The PDK used here is ASAP7 with modified .lib files: the timing, capacitance and power values were changed, while the .lef, .gds and wire RC files are unchanged. All results below are for the modified .lib, and differ from what the original PDK gives.

[src/rtl/beef_branch_unit.sv]
// rtl/beef_branch_unit.sv - structured loop/branch sequencer for the BEEF core
//
// Ports:
//   clk            sole clock, rising edge
//   reset          asynchronous active-high reset
//   insn_valid     qualifies insn/pc this cycle
//   insn, pc       instruction and its address
//   acc_zero       accumulator-is-zero flag from the core
//   skip           combinational: core must not execute insn this cycle
//   pc_load        registered one-cycle PC load request (STALL cycle)
//   pc_target      registered PC load address, held between loads
//   state          CORE=00 BRANCH=01 STALL=10 ERROR=11
//   loop_level     number of occupied loop-return stack entries
//   err_overflow   sticky: stack or nesting counter overflow
//   err_underflow  sticky: CBB with empty stack
module beef_branch_unit #(
  parameter int             INSN_W     = 9,
  parameter int             PC_W       = 16,
  parameter int             LOOP_DEPTH = 8,
  parameter int             NEST_W     = 8,
  parameter logic [INSN_W-1:0] OP_CBF  = 9'b111110110,
  parameter logic [INSN_W-1:0] OP_CBB  = 9'b100110111
) (
  input  logic                              clk,
  input  logic                              reset,
  input  logic                              insn_valid,
  input  logic [INSN_W-1:0]                 insn,
  input  logic [PC_W-1:0]                   pc,
  input  logic                              acc_zero,
  output logic                              skip,
  output logic                              pc_load,
  output logic [PC_W-1:0]                   pc_target,
  output logic [1:0]                        state,
  output logic [$clog2(LOOP_DEPTH+1)-1:0]   loop_level,
  output logic                              err_overflow,
  output logic                              err_underflow
);

  localparam int LVL_W = $clog2(LOOP_DEPTH + 1);
  localparam int IDX_W = $clog2(LOOP_DEPTH);

  typedef enum logic [1:0] {
    S_CORE   = 2'b00,
    S_BRANCH = 2'b01,
    S_STALL  = 2'b10,
    S_ERROR  = 2'b11
  } state_t;

  state_t              r_state;
  state_t              w_state_nxt;
  logic [LVL_W-1:0]    r_level;
  logic [NEST_W-1:0]   r_nest;
  logic [NEST_W-1:0]   w_nest_nxt;
  logic [PC_W-1:0]     r_stack [LOOP_DEPTH];
  logic                r_pc_load;
  logic [PC_W-1:0]     r_pc_target;
  logic                r_err_ovf;
  logic                r_err_unf;

  logic                w_is_cbf;
  logic                w_is_cbb;
  logic                w_full;
  logic                w_empty;
  logic [IDX_W-1:0]    w_top_idx;
  logic [IDX_W-1:0]    w_push_idx;
  logic [PC_W-1:0]     w_return_pc;
  logic                w_push;
  logic                w_pop;
  logic                w_load;
  logic                w_set_ovf;
  logic                w_set_unf;
  logic                w_skip;

  assign w_is_cbf    = (insn == OP_CBF);
  assign w_is_cbb    = (insn == OP_CBB);
  assign w_full      = (r_level == LVL_W'(LOOP_DEPTH));
  assign w_empty     = (r_level == '0);
  // Top index is only used when the stack is non-empty, so the wrap at 0 is harmless.
  assign w_top_idx   = IDX_W'(r_level - LVL_W'(1));
  assign w_push_idx  = IDX_W'(r_level);
  assign w_return_pc = pc + PC_W'(1);

  always_comb begin
    w_state_nxt = r_state;
    w_nest_nxt  = r_nest;
    w_push      = 1'b0;
    w_pop       = 1'b0;
    w_load      = 1'b0;
    w_set_ovf   = 1'b0;
    w_set_unf   = 1'b0;
    w_skip      = 1'b0;
    case (r_state)
      S_CORE: begin
        if (insn_valid) begin
          if (w_is_cbf) begin
            if (acc_zero) begin
              // Loop body is not entered: scan forward to the matching CBB.
              w_nest_nxt  = NEST_W'(1);
              w_skip      = 1'b1;
              w_state_nxt = S_BRANCH;
            end else if (w_full) begin
              w_set_ovf   = 1'b1;
              w_state_nxt = S_ERROR;
            end else begin
              w_push = 1'b1;
            end
          end else if (w_is_cbb) begin
            if (w_empty) begin
              w_set_unf   = 1'b1;
              w_state_nxt = S_ERROR;
            end else if (acc_zero) begin
              w_pop = 1'b1;
            end else begin
              // Loop again: top entry stays for the next iteration.
              w_load      = 1'b1;
              w_state_nxt = S_STALL;
            end
          end
        end
      end
      S_BRANCH: begin
        w_skip = 1'b1;
        if (insn_valid) begin
          if (w_is_cbf) begin
            if (r_nest == '1) begin
              w_set_ovf   = 1'b1;
              w_state_nxt = S_ERROR;
            end else begin
              w_nest_nxt = r_nest + NEST_W'(1);
            end
          end else if (w_is_cbb) begin
            w_nest_nxt = r_nest - NEST_W'(1);
            if (r_nest == NEST_W'(1)) begin
              w_state_nxt = S_CORE;
            end
          end
        end
      end
      S_STALL: begin
        w_skip      = 1'b1;
        w_state_nxt = S_CORE;
      end
      default: begin
        w_skip = 1'b1;
      end
    endcase
  end

  always_ff @(posedge clk or posedge reset) begin
    if (reset) begin
      r_state     <= S_CORE;
      r_level     <= '0;
      r_nest      <= '0;
      r_pc_load   <= 1'b0;
      r_pc_target <= '0;
      r_err_ovf   <= 1'b0;
      r_err_unf   <= 1'b0;
    end else begin
      r_state   <= w_state_nxt;
      r_nest    <= w_nest_nxt;
      r_pc_load <= w_load;
      if (w_load) begin
        r_pc_target <= r_stack[w_top_idx];
      end
      if (w_push) begin
        r_level <= r_level + LVL_W'(1);
      end else if (w_pop) begin
        r_level <= r_level - LVL_W'(1);
      end
      if (w_set_ovf) begin
        r_err_ovf <= 1'b1;
      end
      if (w_set_unf) begin
        r_err_unf <= 1'b1;
      end
    end
  end

  // Entry contents need no reset: loop_level alone defines which are live.
  always_ff @(posedge clk) begin
    if (w_push) begin
      r_stack[w_push_idx] <= w_return_pc;
    end
  end

  assign skip          = w_skip;
  assign pc_load       = r_pc_load;
  assign pc_target     = r_pc_target;
  assign state         = r_state;
  assign loop_level    = r_level;
  assign err_overflow  = r_err_ovf;
  assign err_underflow = r_err_unf;

endmodule

[config.mk]
export PLATFORM = asap7
export DESIGN_NAME = beef_branch_unit
export DESIGN_NICKNAME = d
export VERILOG_FILES = /design/src/rtl/beef_branch_unit.sv
export SDC_FILE = /design/constraint.sdc
export NUM_CORES = 1
export LEC_CHECK = 0
export BUFFER_PORTS_ARGS = -buffer_cell BUFx2_ASAP7_75t_R
export CAP_MARGIN = 0
export CORE_UTILIZATION = 29
export CORNER = WC
export CTS_CLUSTER_SIZE = 8
export DETAILED_ROUTE_END_ITERATION = 8
export SLEW_MARGIN = 20
export SYNTH_ARGS = -nofsm -noshare
export SYNTH_HDL_FRONTEND = slang
export SYNTH_SLANG_ARGS = --single-unit
export WC_NLDM_LIB_FILES = /design/modified/asap7sc7p5t_AO_RVT_SS_nldm_211120.lib /design/modified/asap7sc7p5t_INVBUF_RVT_SS_nldm_220122.lib /design/modified/asap7sc7p5t_OA_RVT_SS_nldm_211120.lib /design/modified/asap7sc7p5t_SIMPLE_RVT_SS_nldm_211120.lib /design/modified/asap7sc7p5t_SEQ_RVT_SS_nldm_220123.lib
[constraint.sdc]
# times in ps, capacitances in fF
create_clock -name clk -period 498 [get_ports clk]
set_input_delay 0 -clock clk [delete_from_list [all_inputs] [get_ports clk]]
set_output_delay 0 -clock clk [all_outputs]
set_load 1 [all_outputs]
[asap7_excerpts/config.mk]
# Some lines of asap7/config.mk
# A value set with ?= is a default, which the design's own settings replace.
export DONT_USE_CELLS          = *x1p*_ASAP7* *xp*_ASAP7*
export DONT_USE_CELLS          += SDF* ICG*
export IO_PLACER_H             ?= M4
export IO_PLACER_V             ?= M5
export PLACE_DENSITY ?= 0.60
export MIN_ROUTING_LAYER       ?= M2
export MIN_CLK_ROUTING_LAYER   ?= M4
export MAX_ROUTING_LAYER       ?= M7
[asap7_excerpts/tech.lef]
# Some lines of asap7/lef/asap7_tech_1x_201209.lef
LAYER M2
  TYPE ROUTING ;
  DIRECTION HORIZONTAL ;
  WIDTH 0.018 ;
  PITCH 0.045 0.036 ;
END M2
LAYER M3
  TYPE ROUTING ;
  DIRECTION VERTICAL ;
  PITCH 0.036 ;
  WIDTH 0.018 ;
END M3
LAYER M4
  TYPE ROUTING ;
  DIRECTION HORIZONTAL ;
  PITCH 0.048 ;
  WIDTH 0.024 ;
END M4
LAYER M5
  TYPE ROUTING ;
  DIRECTION VERTICAL ;
  PITCH 0.048 ;
  WIDTH 0.024 ;
END M5
LAYER M6
  TYPE ROUTING ;
  DIRECTION HORIZONTAL ;
  PITCH 0.064 ;
  WIDTH 0.032 ;
END M6
LAYER M7
  TYPE ROUTING ;
  DIRECTION VERTICAL ;
  PITCH 0.064 ;
  WIDTH 0.032 ;
  TYPE ROUTING ;
  DIRECTION VERTICAL ;
END M7
# Some lines of asap7/lef/asap7sc7p5t_28_R_1x_220121a.lef
SITE asap7sc7p5t
  CLASS CORE ;
  SIZE 0.054 BY 0.270 ;
END asap7sc7p5t
[asap7_excerpts/setRC.tcl]
# Some lines of asap7/setRC.tcl
# Resistance in kohm and capacitance in fF, per um of wire. Final timing uses extracted values instead.
set_layer_rc -layer M2 -resistance 4.62311E-02 -capacitance 1.84542E-01
set_layer_rc -layer M3 -resistance 3.63251E-02 -capacitance 1.53955E-01
set_layer_rc -layer M4 -resistance 2.03083E-02 -capacitance 1.89434E-01
set_layer_rc -layer M5 -resistance 1.93005E-02 -capacitance 1.71593E-01
set_layer_rc -layer M6 -resistance 1.18619E-02 -capacitance 1.76146E-01
set_layer_rc -layer M7 -resistance 1.25311E-02 -capacitance 1.47030E-01
set_wire_rc -signal -resistance 3.23151E-02 -capacitance 1.73323E-01
set_wire_rc -clock -resistance 5.13971E-02 -capacitance 1.44549E-01
[asap7_excerpts/modified/cells.lib]
/* Modified .lib (not the original ASAP7 values) */
/* An excerpt, not the whole library; the values are the modified ones that the flow read. Cells:
   for some kinds of gate, the type with the most instances after synthesis (run 1). It also covers
   part of the worst setup path after layout (run 1). Delay tables are given for some arcs of that
   path, cut to the rows and columns near its slews and loads. Of an arc's conditions, only those
   that set its delay on the path are kept. The other tables are samples, cut to their first index
   points. Units and nominal conditions, the same in each file, are given once. Everything else is
   left out. */
/* /design/modified/asap7sc7p5t_AO_RVT_SS_nldm_211120.lib (modified) */
library (asap7sc7p5t_AO_RVT_SS_nldm_211120) {
  delay_model : table_lookup;
  capacitive_load_unit (1,ff);
  leakage_power_unit : "1pW";
  time_unit : "1ps";
  voltage_unit : "1V";
  input_threshold_pct_fall : 50;
  input_threshold_pct_rise : 50;
  nom_voltage : 0.63;
  output_threshold_pct_fall : 50;
  output_threshold_pct_rise : 50;
  slew_lower_threshold_pct_fall : 10;
  slew_lower_threshold_pct_rise : 10;
  slew_upper_threshold_pct_fall : 90;
  slew_upper_threshold_pct_rise : 90;
  lu_table_template (delay_template_7x7_x1) {
    variable_1 : input_net_transition;
    variable_2 : total_output_net_capacitance;
  }
  cell (AO21x1_ASAP7_75t_R) {
    area : 0.08748;
    leakage_power () {
      value : 1260.5;
    }
    pin (Y) {
      direction : output;
      function : "(A1 * A2) + (B)";
      max_capacitance : 46.08;
      timing () {
        related_pin : "A1";
        timing_sense : positive_unate;
        timing_type : combinational;
        cell_rise (delay_template_7x7_x1) {
          index_1 ("5, 10, 20");
          index_2 ("0.72, 1.44");
          values ( \
            "18.8884, 22.9077", \
            "19.855, 23.8767", \
            "21.7245, 25.7199" \
          );
        }
      }
    }
    pin (A1) {
      direction : input;
      capacitance : 0.653423;
    }
    pin (A2) {
      direction : input;
      capacitance : 0.67088;
    }
    pin (B) {
      direction : input;
      capacitance : 0.672009;
    }
  }
}
/* /design/modified/asap7sc7p5t_INVBUF_RVT_SS_nldm_220122.lib (modified) */
library (asap7sc7p5t_INVBUF_RVT_SS_nldm_211120) {
  lu_table_template (delay_template_7x7_x1) {
    variable_1 : input_net_transition;
    variable_2 : total_output_net_capacitance;
  }
  cell (BUFx2_ASAP7_75t_R) {
    area : 0.0729;
    leakage_power () {
      value : 2413.95;
    }
    pin (Y) {
      direction : output;
      function : "A";
      max_capacitance : 92.16;
      timing () {
        related_pin : "A";
        timing_sense : positive_unate;
        timing_type : combinational;
        cell_rise (delay_template_7x7_x1) {
          index_1 ("5, 10");
          index_2 ("1.44, 2.88");
          values ( \
            "13.4239, 16.3376", \
            "14.4673, 17.3941" \
          );
        }
      }
    }
    pin (A) {
      direction : input;
      capacitance : 0.501435;
    }
  }
  cell (INVx1_ASAP7_75t_R) {
    area : 0.04374;
    leakage_power () {
      value : 813.232;
    }
    pin (Y) {
      direction : output;
      function : "!A";
      max_capacitance : 46.08;
      timing () {
        related_pin : "A";
        timing_sense : negative_unate;
        timing_type : combinational;
        cell_rise (delay_template_7x7_x1) {
          index_1 ("5, 10");
          index_2 ("0.72, 1.44, 2.88");
          values ( \
            "6.65714, 9.79761, 15.9987", \
            "7.84269, 11.0048, 17.213" \
          );
        }
      }
    }
    pin (A) {
      direction : input;
      capacitance : 0.81606;
    }
  }
}
/* /design/modified/asap7sc7p5t_OA_RVT_SS_nldm_211120.lib (modified) */
library (asap7sc7p5t_OA_RVT_SS_nldm_211120) {
  lu_table_template (delay_template_7x7_x1) {
    variable_1 : input_net_transition;
    variable_2 : total_output_net_capacitance;
  }
  power_lut_template (power_template_7x7_x1) {
    variable_1 : input_transition_time;
    variable_2 : total_output_net_capacitance;
  }
  cell (OA211x2_ASAP7_75t_R) {
    area : 0.11664;
    pin (Y) {
      direction : output;
      function : "(A1 * B * C) + (A2 * B * C)";
      max_capacitance : 92.16;
      timing () {
        related_pin : "A2";
        timing_sense : positive_unate;
        timing_type : combinational;
        cell_fall (delay_template_7x7_x1) {
          index_1 ("10, 20, 40");
          index_2 ("1.44, 2.88");
          values ( \
            "54.007, 60.612", \
            "56.649, 63.2383", \
            "62.9097, 69.4984" \
          );
        }
      }
      timing () {
        related_pin : "B";
        timing_sense : positive_unate;
        timing_type : combinational;
        when : "(A1 * A2 * C)";
        cell_fall (delay_template_7x7_x1) {
          index_1 ("20, 40");
          index_2 ("1.44, 2.88");
          values ( \
            "62.1772, 68.8977", \
            "69.7636, 76.4796" \
          );
        }
      }
    }
    pin (A1) {
      direction : input;
      capacitance : 0.547547;
    }
    pin (A2) {
      direction : input;
      capacitance : 0.582498;
    }
    pin (B) {
      direction : input;
      capacitance : 0.44158;
    }
    pin (C) {
      direction : input;
      capacitance : 0.453939;
    }
  }
  cell (OA21x2_ASAP7_75t_R) {
    area : 0.10206;
    leakage_power () {
      value : 1996.54;
    }
    pin (Y) {
      direction : output;
      function : "(A1 * B) + (A2 * B)";
      max_capacitance : 92.16;
      internal_power () {
        related_pin : "B";
        when : "(!A1 * A2)";
        rise_power (power_template_7x7_x1) {
          index_1 ("5, 10, 20");
          index_2 ("1.44, 2.88");
          values ( \
            "0.140407, 0.146575", \
            "0.138443, 0.144393", \
            "0.135125, 0.140513" \
          );
        }
      }
    }
    pin (A1) {
      direction : input;
      capacitance : 0.620736;
    }
    pin (A2) {
      direction : input;
      capacitance : 0.656938;
    }
    pin (B) {
      direction : input;
      capacitance : 0.643246;
    }
  }
}
/* /design/modified/asap7sc7p5t_SIMPLE_RVT_SS_nldm_211120.lib (modified) */
library (asap7sc7p5t_SIMPLE_RVT_SS_nldm_211120) {
  lu_table_template (delay_template_7x7_x1) {
    variable_1 : input_net_transition;
    variable_2 : total_output_net_capacitance;
  }
  power_lut_template (power_template_7x7_x1) {
    variable_1 : input_transition_time;
    variable_2 : total_output_net_capacitance;
  }
  cell (AND2x2_ASAP7_75t_R) {
    area : 0.08748;
    leakage_power () {
      value : 2416.55;
    }
    pin (Y) {
      direction : output;
      function : "(A * B)";
      max_capacitance : 92.16;
      timing () {
        related_pin : "A";
        timing_sense : positive_unate;
        timing_type : combinational;
        cell_rise (delay_template_7x7_x1) {
          index_1 ("5, 10");
          index_2 ("1.44, 2.88");
          values ( \
            "24.0819, 28.9105", \
            "25.2954, 30.1217" \
          );
        }
      }
    }
    pin (A) {
      direction : input;
      capacitance : 0.622019;
    }
    pin (B) {
      direction : input;
      capacitance : 0.681639;
    }
  }
  cell (NAND2x1_ASAP7_75t_R) {
    area : 0.08748;
    leakage_power () {
      value : 1387.06;
    }
    pin (Y) {
      direction : output;
      function : "(!A) + (!B)";
      max_capacitance : 46.08;
      timing () {
        related_pin : "A";
        timing_sense : negative_unate;
        timing_type : combinational;
        cell_rise (delay_template_7x7_x1) {
          index_1 ("5, 10, 20");
          index_2 ("0.72, 1.44, 2.88");
          values ( \
            "10.5673, 13.9181, 20.4784", \
            "11.7281, 15.1076, 21.6952", \
            "14.2255, 17.5846, 24.1723" \
          );
        }
      }
      internal_power () {
        related_pin : "B";
        rise_power (power_template_7x7_x1) {
          index_1 ("5, 10");
          index_2 ("0.72, 1.44, 2.88");
          values ( \
            "0.195091, 0.201193, 0.205632", \
            "0.187079, 0.194719, 0.200011" \
          );
        }
      }
    }
    pin (A) {
      direction : input;
      capacitance : 0.887903;
    }
    pin (B) {
      direction : input;
      capacitance : 0.887466;
    }
  }
  cell (NOR2x1_ASAP7_75t_R) {
    area : 0.08748;
    leakage_power () {
      value : 1514.83;
    }
    pin (Y) {
      direction : output;
      function : "(!A * !B)";
      max_capacitance : 46.08;
      timing () {
        related_pin : "A";
        timing_sense : negative_unate;
        timing_type : combinational;
        cell_rise (delay_template_7x7_x1) {
          index_1 ("5, 10, 20");
          index_2 ("0.72, 1.44");
          values ( \
            "11.4347, 15.2477", \
            "12.773, 16.6143", \
            "15.0898, 18.9599" \
          );
        }
      }
    }
    pin (A) {
      direction : input;
      capacitance : 0.930803;
    }
    pin (B) {
      direction : input;
      capacitance : 0.946097;
    }
  }
  cell (OR3x1_ASAP7_75t_R) {
    area : 0.08748;
    leakage_power () {
      value : 985.427;
    }
    pin (Y) {
      direction : output;
      function : "(A) + (B) + (C)";
      max_capacitance : 46.08;
      timing () {
        related_pin : "B";
        timing_sense : positive_unate;
        timing_type : combinational;
        cell_fall (delay_template_7x7_x1) {
          index_1 ("20, 40");
          index_2 ("0.72, 1.44, 2.88");
          values ( \
            "43.7946, 49.0938, 57.7611", \
            "47.9729, 53.2861, 61.9165" \
          );
        }
      }
    }
    pin (A) {
      direction : input;
      capacitance : 0.631556;
    }
    pin (B) {
      direction : input;
      capacitance : 0.587538;
    }
    pin (C) {
      direction : input;
      capacitance : 0.588138;
    }
  }
  cell (OR5x1_ASAP7_75t_R) {
    area : 0.11664;
    pin (Y) {
      direction : output;
      function : "(A) + (B) + (C) + (D) + (E)";
      max_capacitance : 46.08;
      timing () {
        related_pin : "D";
        timing_sense : positive_unate;
        timing_type : combinational;
        cell_fall (delay_template_7x7_x1) {
          index_1 ("40, 80, 160");
          index_2 ("1.44, 2.88, 5.76");
          values ( \
            "79.6729, 90.4073, 107.755", \
            "85.1226, 95.8241, 113.158", \
            "92.5877, 103.834, 121.615" \
          );
        }
      }
    }
    pin (A) {
      direction : input;
      capacitance : 0.555517;
    }
    pin (B) {
      direction : input;
      capacitance : 0.49995;
    }
    pin (C) {
      direction : input;
      capacitance : 0.498173;
    }
    pin (D) {
      direction : input;
      capacitance : 0.499645;
    }
    pin (E) {
      direction : input;
      capacitance : 0.54242;
    }
  }
  cell (TIEHIx1_ASAP7_75t_R) {
    area : 0.04374;
    leakage_power () {
      value : 1.64764;
    }
    pin (H) {
      direction : output;
      function : "1";
    }
  }
  cell (XNOR2x2_ASAP7_75t_R) {
    area : 0.16038;
    leakage_power () {
      value : 3411.16;
    }
    pin (Y) {
      direction : output;
      function : "(A * B) + (!A * !B)";
      max_capacitance : 92.16;
      timing () {
        related_pin : "A";
        timing_sense : positive_unate;
        timing_type : combinational;
        when : "B";
        cell_rise (delay_template_7x7_x1) {
          index_1 ("5, 10, 20");
          index_2 ("1.44, 2.88");
          values ( \
            "26.7475, 31.6838", \
            "27.8575, 32.7955", \
            "30.0453, 34.9743" \
          );
        }
      }
    }
    pin (A) {
      direction : input;
      capacitance : 1.25405;
    }
    pin (B) {
      direction : input;
      capacitance : 1.19372;
    }
  }
}
/* /design/modified/asap7sc7p5t_SEQ_RVT_SS_nldm_220123.lib (modified) */
library (asap7sc7p5t_SEQ_RVT_SS_nldm_220123) {
  lu_table_template (delay_template_7x7) {
    variable_1 : input_net_transition;
    variable_2 : total_output_net_capacitance;
  }
  power_lut_template (passive_power_template_7x1) {
    variable_1 : input_transition_time;
  }
  cell (DFFASRHQNx1_ASAP7_75t_R) {
    area : 0.37908;
    pin (QN) {
      direction : output;
      function : "IQN";
      max_capacitance : 46.08;
      timing () {
        related_pin : "CLK";
        timing_sense : non_unate;
        timing_type : rising_edge;
        cell_fall (delay_template_7x7) {
          index_1 ("5, 10, 20");
          index_2 ("1.44, 2.88, 5.76");
          values ( \
            "83.4195, 96.6214, 115.733", \
            "85.143, 98.3475, 117.446", \
            "88.5636, 101.773, 120.88" \
          );
        }
      }
    }
    pin (CLK) {
      direction : input;
      capacitance : 0.499079;
    }
    pin (D) {
      direction : input;
      capacitance : 0.606983;
    }
    pin (RESETN) {
      direction : input;
      capacitance : 0.809629;
    }
    pin (SETN) {
      direction : input;
      capacitance : 1.18037;
    }
    ff (IQN,IQNN) {
      clear : "!SETN";
      clocked_on : "CLK";
      next_state : "!D";
      preset : "!RESETN";
    }
  }
  cell (DFFHQNx1_ASAP7_75t_R) {
    area : 0.2916;
    leakage_power () {
      value : 3840.85;
    }
    pin (QN) {
      direction : output;
      function : "IQN";
      max_capacitance : 46.08;
    }
    pin (CLK) {
      direction : input;
      capacitance : 0.513634;
      internal_power () {
        when : "(!D * !QN)";
        fall_power (passive_power_template_7x1) {
          index_1 ("5, 10, 20");
          values ( \
            "0.749161, 0.74567, 0.738869" \
          );
        }
      }
    }
    pin (D) {
      direction : input;
      capacitance : 0.603435;
    }
    ff (IQN,IQNN) {
      clocked_on : "CLK";
      next_state : "!D";
    }
  }
}
Results with the modified .lib:
* Cells and area after synthesis (run 1), for the excerpt's cell types
** Cells by type
- NAND2x1 :: count 182, area 15.921 µm²
- OA21x2 :: count 150, area 15.309 µm²
- DFFHQNx1 :: count 128, area 37.325 µm²
- INVx1 :: count 96, area 4.199 µm²
- BUFx2 :: count 66, area 4.811 µm²
- OA211x2 :: count 61, area 7.115 µm²
- OR3x1 :: count 59, area 5.161 µm²
- DFFASRHQNx1 :: count 33, area 12.510 µm²
- AND2x2 :: count 28, area 2.449 µm²
- AO21x1 :: count 27, area 2.362 µm²
- XNOR2x2 :: count 12, area 1.925 µm²
- NOR2x1 :: count 9, area 0.787 µm²
- OR5x1 :: count 5, area 0.583 µm²
- TIEHIx1 :: count 1, area 0.044 µm²
- other types (20) :: count 92, area 11.125 µm²
- total :: count 949, area 121.626 µm²

* Worst setup path after layout (run 1), arc by arc
Loads are pin plus wire capacitance. Wire resistance can move a delay away from a plain table lookup.
** Start of the path
- Kind :: register to register
- Clock arrival at the launching flip-flop :: 64.9 ps
** Arc by arc
- DFFASRHQNx1 :: pins CLK to QN, edge in and out rise to fall, input wire delay 0.0 ps, input slew 14.2 ps, fanout 2, output load 1.58 fF, arc delay 87.8 ps
- OR5x1 :: pins D to Y, edge in and out fall to fall, input wire delay 0.3 ps, input slew 43.1 ps, fanout 2, output load 2.05 fF, arc delay 84.5 ps
- OA211x2 :: pins A1 to Y, edge in and out fall to fall, input wire delay 0.3 ps, input slew 39.7 ps, fanout 2, output load 1.46 fF, arc delay 61.4 ps
- OA211x2 :: pins B to Y, edge in and out fall to fall, input wire delay 0.1 ps, input slew 26.0 ps, fanout 2, output load 1.32 fF, arc delay 63.9 ps
- OA211x2 :: pins A1 to Y, edge in and out fall to fall, input wire delay 0.1 ps, input slew 26.6 ps, fanout 1, output load 0.83 fF, arc delay 55.3 ps
- OA211x2 :: pins A2 to Y, edge in and out fall to fall, input wire delay 0.1 ps, input slew 22.7 ps, fanout 1, output load 0.65 fF, arc delay 53.8 ps
- OR3x1 :: pins B to Y, edge in and out fall to fall, input wire delay 0.0 ps, input slew 21.9 ps, fanout 1, output load 0.71 fF, arc delay 44.1 ps
** End of the path
- Data arrival time :: 516.7 ps
- Required time :: 555.2 ps
- Setup slack :: 38.5 ps

Results with the modified .lib:
==> metrics.txt, run 1 <==
Critical Path Fanout Max 2; initial core utilization 29.4%; maximum clock insertion buffer count 2; Power Dens Cells 6120 mW/mm^2; clock latency on the worst-skew pair 65 ps; die height 22.5 um; Post-synth top flop DFFHQNx1; TritonCTS clock tree built; postcts setup bufs 0; Clock Sinks 161; DR WL/cell 2.03 um; hold_buf cts 5; Yosys top cell area share 30.7%; Initial DRC Count 163; # placed instances 1157; R2R depth 6; Worst-path clk slew 15 ps; vias per cell 6.95; post_cts resized 0; row count 75; Synth Register Bits 161; share of layout cells above drive strength 1 38.1%; Setup crit end kind flop; Synth Area per Inst 0.128 um^2; Slew HR 36.1%; Worst Skew 4.72 ps; Detailed Routing Iterations Pass 1 2; WP data required 555 ps; status completed; first-pass GRT wire length 3850 um; Distinct cells, synth 34; setup violators final 0; Buffers on Ports 54; H-tree Lvls 4; Highest Clock Rate 2180 MHz; DRC viols 0; largest net degree at the start of global routing 108; Hold Fails Final Rpt 0; Max Cap Viol 0; fin crit period 459 ps; routed wire length 2420 um; total CTS buffers 17; RSZ-0062 raised after global routing false; register area share after synthesis 41.0%; crit path kind flop to flop; final slew viol count 0; total gr overflow 0; total die area 505 um^2; total track usage 5.94%; crit start category flop; Placer Congestion 0.574; width of the die 22.5 um; Util after Layout 32.7%; TNS Setup 0 ps; Pleak 1950 nW; routed vias 8303; Layout area overhead 11.2%; Core Area 413 um^2; top post-synthesis cells by area DFFHQNx1 (31%), NAND2x1 (13%), OA21x2 (13%); Worst-Margin Slew 204 ps; cell taking the most area after synthesis DFFHQNx1; Detail Route Antenna Nets 0; Post-layout nets 1060; final period utilization 92.3%; Post-Syn Area 122 um^2; YS warnings 1; clock root buffer BUFx4; Hold Path Class primary input to async pin; HPWL reported at the end of detailed placement 1630 um; num ports 55; filler-free cell count of the finished design 1194; Worst Path Arrival 517 ps; Mapped Cells 949; fillers 1989; fraction of registers with async set/reset 20.5%; r2r setup slk 39 ps; peak supply drop 2510 uV; number of diodes 0; vias in the first global route 7383
power by group:
group	internal, mW	switching, mW
logic	0.00823	0.0142
registers	0.484	0.0000558
clock network	0.169	0.150
layer usage:
metal | track usage, % | routed length, um | vias up
M1 | - | - | 3319
M2 | 14.9 | 1130 | 4629
M3 | 11.2 | 1110 | 298
M4 | 1.37 | 131 | 57
M5 | 1.60 | 53 | 0
M6 | 0 | 0 | 0
M7 | 0 | 0 | -
worst max-delay path, cell delays in order, from the launching register on:
cell         delay, ps
DFFASRHQNx1         88
OR5x1               85
OA211x2             61
OA211x2             64
OA211x2             55
OA211x2             54
OR3x1               44
synthesized netlist by cell type, types with 3 or more instances:
cell and instances:
DFFASRHQNx1 33, AND3x1 19, AOI21x1 4, XNOR2x2 12, DFFHQNx1 128, NAND2x1 182, OR4x1 10, OR3x1 59
NOR2x1 9, XOR2x2 11, AND5x1 3, AND2x2 28, OA21x2 150, INVx1 96, BUFx2 66, AOI22x1 3
AO21x1 27, OA211x2 61, AND4x1 10, OAI21x1 16, OR5x1 5
sequential cells by signal, indices dropped and copies added, names as in the netlist:
name and count:
err_overflow 1, loop_level 4, pc_target 16, pc_load 1, r_stack 128, err_underflow 1, r_nest 8, state 2
path summary, 6_finish.rpt:
kind | from | to
worst max-delay path | r_nest[3]$_DFFE_PP0P_ | r_nest[2]$_DFFE_PP0P_
worst min-delay path | reset | pc_target[2]$_DFFE_PP0P_
worst max register to register | r_nest[3]$_DFFE_PP0P_ | r_nest[2]$_DFFE_PP0P_
worst min register to register | err_underflow$_DFFE_PP0P_ | err_underflow$_DFFE_PP0P_
max in group asynchronous | reset | err_underflow$_DFFE_PP0P_
min in group clk | pc[0] | r_stack[3][0]$_DFFE_PP_
through the flow:
step	instance area (um^2)	hold slack, ps	setup slack [ps]	total power, mW
5_1_grt	135	2.15	32.5	0.842
6_report	135	4.28	38.5	0.827
3_5_place_dp	129	40.3	40.6	0.518
2_1_floorplan	123	39.0	16.3	0.510
4_1_cts	135	4.32	41.0	0.832
3_3_place_gp	129	40.4	44.6	0.518
kinds of logic (layout without fill, tap and decap cells):
| group | Yosys count | count (layout) | share of synthesized area, % |
|---|---|---|---|
| other | 1 | 33 | 0.0360 |
| AND/OR/NAND/NOR | 327 | 327 | 24.1 |
| AO/OA/AOI/OAI | 272 | 272 | 24.2 |
| flip-flops | 161 | 161 | 41.0 |
| XOR/XNOR | 23 | 23 | 3.03 |
| buffers and inverters | 165 | 228 | 7.67 |
layout make-up:
class | instances | area [um^2] | area share (%)
tap | 150 | 4.37 | 3.23
sequential | 161 | 49.8 | 36.9
timing repair buffer | 99 | 7.45 | 5.51
multi-input combinational | 622 | 62.4 | 46.2
clock buffer | 17 | 3.37 | 2.49
tie | 33 | 1.44 | 1.07
clock inverter | 15 | 2.08 | 1.54
inverter | 97 | 4.26 | 3.15
placed cells by master (no fill, tap or decap), types with 4 or more instances in the layout:
cell type,instances
OA211x2,61
NAND2x1,182
BUFx2,93
OAI21x1,16
NOR2x1,9
OR4x1,10
XOR2x2,11
AOI21x1,4
XNOR2x2,12
BUFx10,16
OR3x1,59
OR5x1,5
AND2x2,28
AND3x1,19
DFFHQNx1,128
TIEHIx1,33
DFFASRHQNx1,33
AND4x1,10
INVx1,96
OA21x2,150
AO21x1,27
Note: power is estimated with default switching activity, not from simulation.
==> run 2, diff against run 1 <==
--- a/config.mk
+++ b/config.mk
@@ -7,10 +7,12 @@
 export LEC_CHECK = 0
 export BUFFER_PORTS_ARGS = -buffer_cell BUFx2_ASAP7_75t_R
 export CAP_MARGIN = 0
-export CORE_UTILIZATION = 29
+export CORE_UTILIZATION = 57
 export CORNER = WC
+export CTS_BUF_LIST = BUFx4_ASAP7_75t_R BUFx8_ASAP7_75t_R
 export CTS_CLUSTER_SIZE = 8
 export DETAILED_ROUTE_END_ITERATION = 8
+export PLACE_DENSITY = 0.8
 export SLEW_MARGIN = 20
 export SYNTH_ARGS = -nofsm -noshare
 export SYNTH_HDL_FRONTEND = slang
Results with the modified .lib:
==> metrics.txt, run 2 (same netlist as run 1, synthesis figures left out) <==
switching power 0.140 mW (-15%); first-pass GRT wire length 3690 um (-4.3%); row count 53 (-29%); total die area 276 um^2 (-45%); Comb pwr share 3.2% (+0.3 points); number of diodes 0 (unchanged); Sw Share 18.0% (-1.8 points); Hold Path Class primary input to flop; Initial DRC Count 167 (+2.5%); WP data required 549 ps (-6 ps); TNS Setup 0 ps (unchanged); num ports 55 (unchanged); final slew viol count 0 (unchanged); share of layout cells above drive strength 1 38.3% (+0.18 points); routed wire length 2290 um (-5.4%); commonest non-fill, non-tap cell in the layout NAND2x1; total track usage 10.1% (+4.2 points); Most Frequent Cell on Critical Path OA211x2; Highest Clock Rate 2220 MHz (+1.9%); Max Cap Viol 0 (unchanged); DRC viols 0 (unchanged); width of the die 16.6 um (-26%); clock root buffer BUFx4; die height 16.6 um (-26%); Critical Path Max Stage Delay 84 ps (-3 ps); post-route cell area 133 um^2 (-1.6%); max reg flops 128 (unchanged); Worst-Margin Slew 170 ps (-34.5 ps); vias per cell 7.31 (+5.1%); maximum clock insertion buffer count 2 (unchanged); vias in the first global route 7525 (+1.9%); H-tree Lvls 4 (unchanged); fin crit period 451 ps (-8.50 ps); critical-path cell list OR5x1 > OA211x2 > OA211x2 > OA211x2 > OA211x2 > OR3x1; TritonCTS clock tree built; Sequential Power Share 62.4% (+3.9 points); M3 wire length 1060 um (-4.7%); largest net degree at the start of global routing 66 (-39%); final period utilization 90.6% (-1.7 points); clock latency on the worst-skew pair 60 ps (-6 ps); post_cts resized 0 (unchanged); Buffers on Ports 54 (unchanged); initial core utilization 58.3% (+29 points); Detail Route Antenna Nets 0 (unchanged); FF/Latch Area 49.8 um^2 (unchanged); DRT M2 WL 976 um (-13%); slowest CP cell DFFASRHQNx1; peak supply drop 2610 uV (+4.3%); routed vias 8425 (+1.5%); HPWL reported at the end of detailed placement 1540 um (-5.4%); Worst-path clk slew 15 ps (about the same); DR WL/cell 1.99 um (-2.0%); most frequent cells in the layout NAND2x1 (182), OA21x2 (150), DFFHQNx1 (128); largest register by flop count r_stack; Core Area 209 um^2 (-50%); total gr overflow 0 (unchanged); crit start category flop; Worst Skew 4.19 ps (-0.528 ps); RSZ-0062 raised after global routing false; Pleak 1930 nW (-0.68%); Slew HR 46.9% (+11 points); status completed; crit path kind flop to flop; Layout area overhead 9.41%; setup violators final 0 (unchanged); internal power 0.633 mW (-4.3%); Clock Sinks 161 (unchanged); Placer Congestion 0.586 (+2.1%); Multi-input gate area 62.4 um^2 (unchanged); Worst Path Arrival 502 ps (-14 ps); DR WL M4 216 um (+65%); DP Area 128 um^2 (-1.0%); Hold Fails Final Rpt 0 (unchanged); fillers 1082 (-46%); Power Dens Cells 5820 mW/mm^2 (-4.9%); Setup crit end kind flop; Clock power frac 34.4% (-4.2 points); total CTS buffers 17 (unchanged); Detailed Routing Iterations Pass 1 4 (+2); Post-layout nets 1063 (+0.28%); Critical Path Fanout Max 2 (unchanged)
-- run 2: changes by cell type in the layout (fill, tap and decap cells not counted), sizes merged --
| cell | delta |
|---|---|
| CKINVDC | -3 |
| BUF | +6 |
-- run 2: cell type report --
cell class | instances | share of cell area [%]
Clock buffer | 20 | 2.41
Clock inverter | 12 | 0.712
Inverter | 97 | 3.20
Multi-Input combinational cell | 622 | 46.9
Sequential cell | 161 | 37.4
Tap cell | 106 | 2.32
Tie cell | 33 | 1.08
Timing Repair Buffer | 102 | 5.92
-- run 2: metal layers --
layer / up-vias / part of all wire [%] / GRT usage, %
M1: 3325 / - / -
M2: 4573 / 43 / 26.2
M3: 487 / 46 / 18.9
M4: 40 / 9.4 / 2.50
M5: 0 / 1.7 / 2.14
M6: 0 / 0 / 0
M7: - / 0 / 0
-- run 2: critical path: cells and delay by family, from the launching register on --
family             cells  cell delay [ps]
AOI/OAI and AO/OA      4              231
and+or+nand+nor        2              127
DFF                    1               84
-- run 2: path summary, 6_finish.rpt --
kind                                      startpoint  cells past startpoint                         to  slack (ps)
min                                       insn_valid                      5   err_overflow$_DFFE_PP0P_           3
max                            r_nest[4]$_DFFE_PP0P_                      6      r_nest[2]$_DFFE_PP0P_          47
max reg2reg                    r_nest[4]$_DFFE_PP0P_                      6      r_nest[2]$_DFFE_PP0P_          47
max in group asynchronous                      reset                     10  err_underflow$_DFFE_PP0P_         396
min reg2reg                err_underflow$_DFFE_PP0P_                      1  err_underflow$_DFFE_PP0P_          73
min in group asynchronous                      reset                      7   pc_target[5]$_DFFE_PP0P_           6
-- run 2: power by group through the flow --
stage          clock network (mW)  logic, mW  registers [mW]
2_1_floorplan                   0     0.0149           0.495
3_3_place_gp                    0     0.0227           0.495
3_5_place_dp                    0     0.0228           0.495
4_1_cts                     0.267     0.0231           0.484
5_1_grt                     0.277     0.0256           0.483
6_report                    0.266     0.0246           0.483
-- run 2: metrics by stage --
stage               total power [mW]  std cells  util [%]  setup WS, ps  hold slack (ps)
finish                         0.774       1153      63.8          47.0             3.19
global route                   0.785       1153      63.8          39.1             2.27
CTS                            0.774       1146      63.5          49.1             1.81
detailed placement             0.518       1112      61.4          49.8             53.4
global placement               0.518       1112      61.4          54.8             53.2
floorplan                      0.510        981         -          16.3             39.0
-- run 2: timing repair --
| item | CTS | global route |
|---|---|---|
| setup buffers | 0 | 0 |
| hold buffers | 2 | 5 |
| endpoints found under the hold margin | 13 | 13 |
==> run 3, diff against run 2 <==
--- a/config.mk
+++ b/config.mk
@@ -5,6 +5,7 @@
 export SDC_FILE = /design/constraint.sdc
 export NUM_CORES = 1
 export LEC_CHECK = 0
+export ABC_AREA = 1
 export BUFFER_PORTS_ARGS = -buffer_cell BUFx2_ASAP7_75t_R
 export CAP_MARGIN = 0
 export CORE_UTILIZATION = 57
Results with the modified .lib:
==> metrics.txt, run 3 <==
DP Area 139 um^2 (+8.5%); Setup crit end kind flop; dpl ws 66.1 ps (+16.3 ps); synth cell count leaders NAND2x1 (273), INVx1 (136), DFFHQNx1 (128), NOR2x1 (106), AO21x1 (91); post_cts resized 0 (unchanged); DRC viols 0 (unchanged); max reg flops 128 (unchanged); die height 17.2 um (+3.7%); clock latency on the worst-skew pair 61 ps (+2 ps); Synth Area per Inst 0.126 um^2 (-2.0%); Pwr Total 0.897 mW (+16%); vias per cell 6.86 (-6.1%); Detail Route Antenna Nets 0 (unchanged); Post-layout nets 1182 (+11%); Worst Skew 5.18 ps (+0.993 ps); post-route cell area 144 um^2 (+8.4%); RSZ-0062 raised after global routing false; most frequent cells in the layout NAND2x1 (273), INVx1 (137), DFFHQNx1 (128); initial core utilization 57.6% (-0.73 points); postcts setup bufs 0 (unchanged); YS warnings 1 (unchanged); reg-to-reg critical path startpoint r_nest[1]$_DFFE_PP0P_; first-pass GRT wire length 3990 um (+8.2%); maximum clock insertion buffer count 2 (unchanged); Hold Fails Final Rpt 0 (unchanged); final period utilization 87.5% (-3.1 points); top post-synthesis cells by area DFFHQNx1 (28%), NAND2x1 (18%), DFFASRHQNx1 (9.5%); peak supply drop 2550 uV (-2.5%); crit path buf inv count 1 (+1); routed wire length 2520 um (+9.7%); final slew viol count 0 (unchanged); Distinct cells, synth 33 (-2.9%); Most Frequent Cell on Critical Path NAND2x1; critical-path cell list NOR2x1 > NAND2x1 > NOR2x1 > NAND3x1 > NAND2x1 > NAND3x1 > NAND2x1 > INVx1 > NAND2x1 > NAND2x1; crit start category flop; Post-synth top flop DFFHQNx1; total CTS buffers 17 (unchanged); Layout area overhead 9.20%; clock root buffer BUFx4; register area share after synthesis 37.7% (-3.2 points); fin crit period 436 ps (-15.3 ps); r2r setup slk 62 ps (+15 ps); num ports 55 (unchanged); number of diodes 0 (unchanged); Clock Sinks 161 (unchanged); commonest non-fill, non-tap cell in the layout NAND2x1; family with the most delay on the worst path simple AND/OR/NAND/NOR gates; Mapped Cells 1052 (+11%); filler-free cell count of the finished design 1276 (+11%); HPWL reported at the end of detailed placement 1790 um (+16%); vias in the first global route 8059 (+7.1%); routed vias 8751 (+3.9%); total gr overflow 0 (unchanged); Post-Syn Area 132 um^2 (+8.6%); cell taking the most area after synthesis DFFHQNx1; crit path kind flop to flop; Critical Path Fanout Max 8 (+6); total track usage 10.4% (+0.28 points); TritonCTS clock tree built; Slew HR 32.5% (-14 points); Max Cap Viol 0 (unchanged); Critical Path Max Stage Delay 101 ps (+16 ps); setup ws final 62.3 ps (+15.3 ps); WP data required 528 ps (-21 ps); largest register by flop count r_stack; H-tree Lvls 4 (unchanged); slowest CP cell DFFASRHQNx1; largest net degree at the start of global routing 31 (-53%); Power Dens Cells 6220 mW/mm^2 (+6.9%); R2R depth 10 (+4); fraction of registers with async set/reset 20.5% (unchanged); Initial DRC Count 98 (-41%); status completed; Hold Path Class primary input to async pin; Yosys top cell area share 28.3% (-2.4 points); row count 56 (+5.7%); Worst-path clk slew 15 ps (about the same); Util after Layout 62.9% (-0.92 points); Detailed Routing Iterations Pass 1 4 (unchanged); width of the die 17.2 um (+3.7%); r2r endpoint r_nest[5]$_DFFE_PP0P_; Synth Register Bits 161 (unchanged); total die area 297 um^2 (+7.5%); Pleak 1860 nW (-3.8%); count leader, synth NAND2x1; Highest Clock Rate 2300 MHz (+3.5%); Placer Congestion 0.567 (-3.1%); hold_buf cts 16 (+14); Buffers on Ports 54 (unchanged); Core Area 229 um^2 (+10%); TNS Setup 0 ps (unchanged); Worst Path Arrival 466 ps (-37 ps); setup violators final 0 (unchanged); share of layout cells above drive strength 1 15.9% (-22 points); fillers 1258 (+16%); Worst-Margin Slew 216 ps (+46.0 ps); DR WL/cell 1.97 um (-0.85%); worst hold slack 0.504 ps (-2.68 ps); # placed instances 1229 (+11%)
## run 3: cell count changes in the layout (fill, tap and decap cells not counted), sizes merged, moves of 21 or more
| cell | previous run | this run |
|---|---|---|
| OA21 | 150 | 14 |
| NOR2 | 9 | 113 |
| NAND2 | 182 | 276 |
| AO21 | 27 | 91 |
| OA211 | 61 | 0 |
| OR3 | 59 | 1 |
| INV | 109 | 153 |
| AOI21 | 4 | 35 |
| AND2 | 28 | 2 |
| OAI21 | 16 | 41 |
| NAND3 | 2 | 25 |
| AOI22 | 3 | 24 |
## run 3: worst max path at each step
stage | slack, ps | cells after the start | end | start
3_5_place_dp | 66 | 10 | r_nest[5]$_DFFE_PP0P_ | r_nest[1]$_DFFE_PP0P_
6_report | 62 | 10 | r_nest[5]$_DFFE_PP0P_ | r_nest[1]$_DFFE_PP0P_
2_1_floorplan | 110 | 10 | r_nest[0]$_DFFE_PP0P_ | r_nest[1]$_DFFE_PP0P_
3_3_place_gp | 66 | 10 | r_nest[1]$_DFFE_PP0P_ | r_nest[1]$_DFFE_PP0P_
4_1_cts | 61 | 10 | r_nest[5]$_DFFE_PP0P_ | r_nest[1]$_DFFE_PP0P_
5_1_grt | 39 | 10 | r_nest[5]$_DFFE_PP0P_ | r_nest[1]$_DFFE_PP0P_
## run 3: cell type report
type                            count  area, um^2  area share, %
Clock buffer                       18        3.00           2.08
Clock inverter                     12       0.962          0.667
Inverter                          141        6.27           4.35
Multi-Input combinational cell    705        72.4           50.2
Sequential cell                   161        49.8           34.6
Tap cell                          112        3.27           2.26
Tie cell                           33        1.44           1.00
Timing Repair Buffer               94        7.01           4.86
## run 3: power by group
part,leakage (nW),switching [mW],internal [mW]
sequential,562,0.00866,0.482
combinational,1210,0.0811,0.0623
clock,88.9,0.127,0.134
total,1860,0.216,0.679
## run 3: metal layers
metal	vias to the layer above	GRT usage, %	routed length [um]
M4	56	2.77	275
M1	3508	-	-
M7	-	0	0
M2	4753	24.8	958
M3	431	20.8	1230
M6	0	0	1
M5	3	2.42	51
## run 3: cell families after synthesis
| group | synth area share (%) |
|---|---|
| and+or+nand+nor | 31.4 |
| xor gates and xnor gates | 2.55 |
| buffers and inverters | 7.40 |
| other | 0.0331 |
| DFF | 37.7 |
| AOI/OAI and AO/OA | 20.8 |
## run 3: tightest hold or removal path, stage by stage
cell and delay, ps:
BUFx2 13, BUFx2 14, INVx1 79
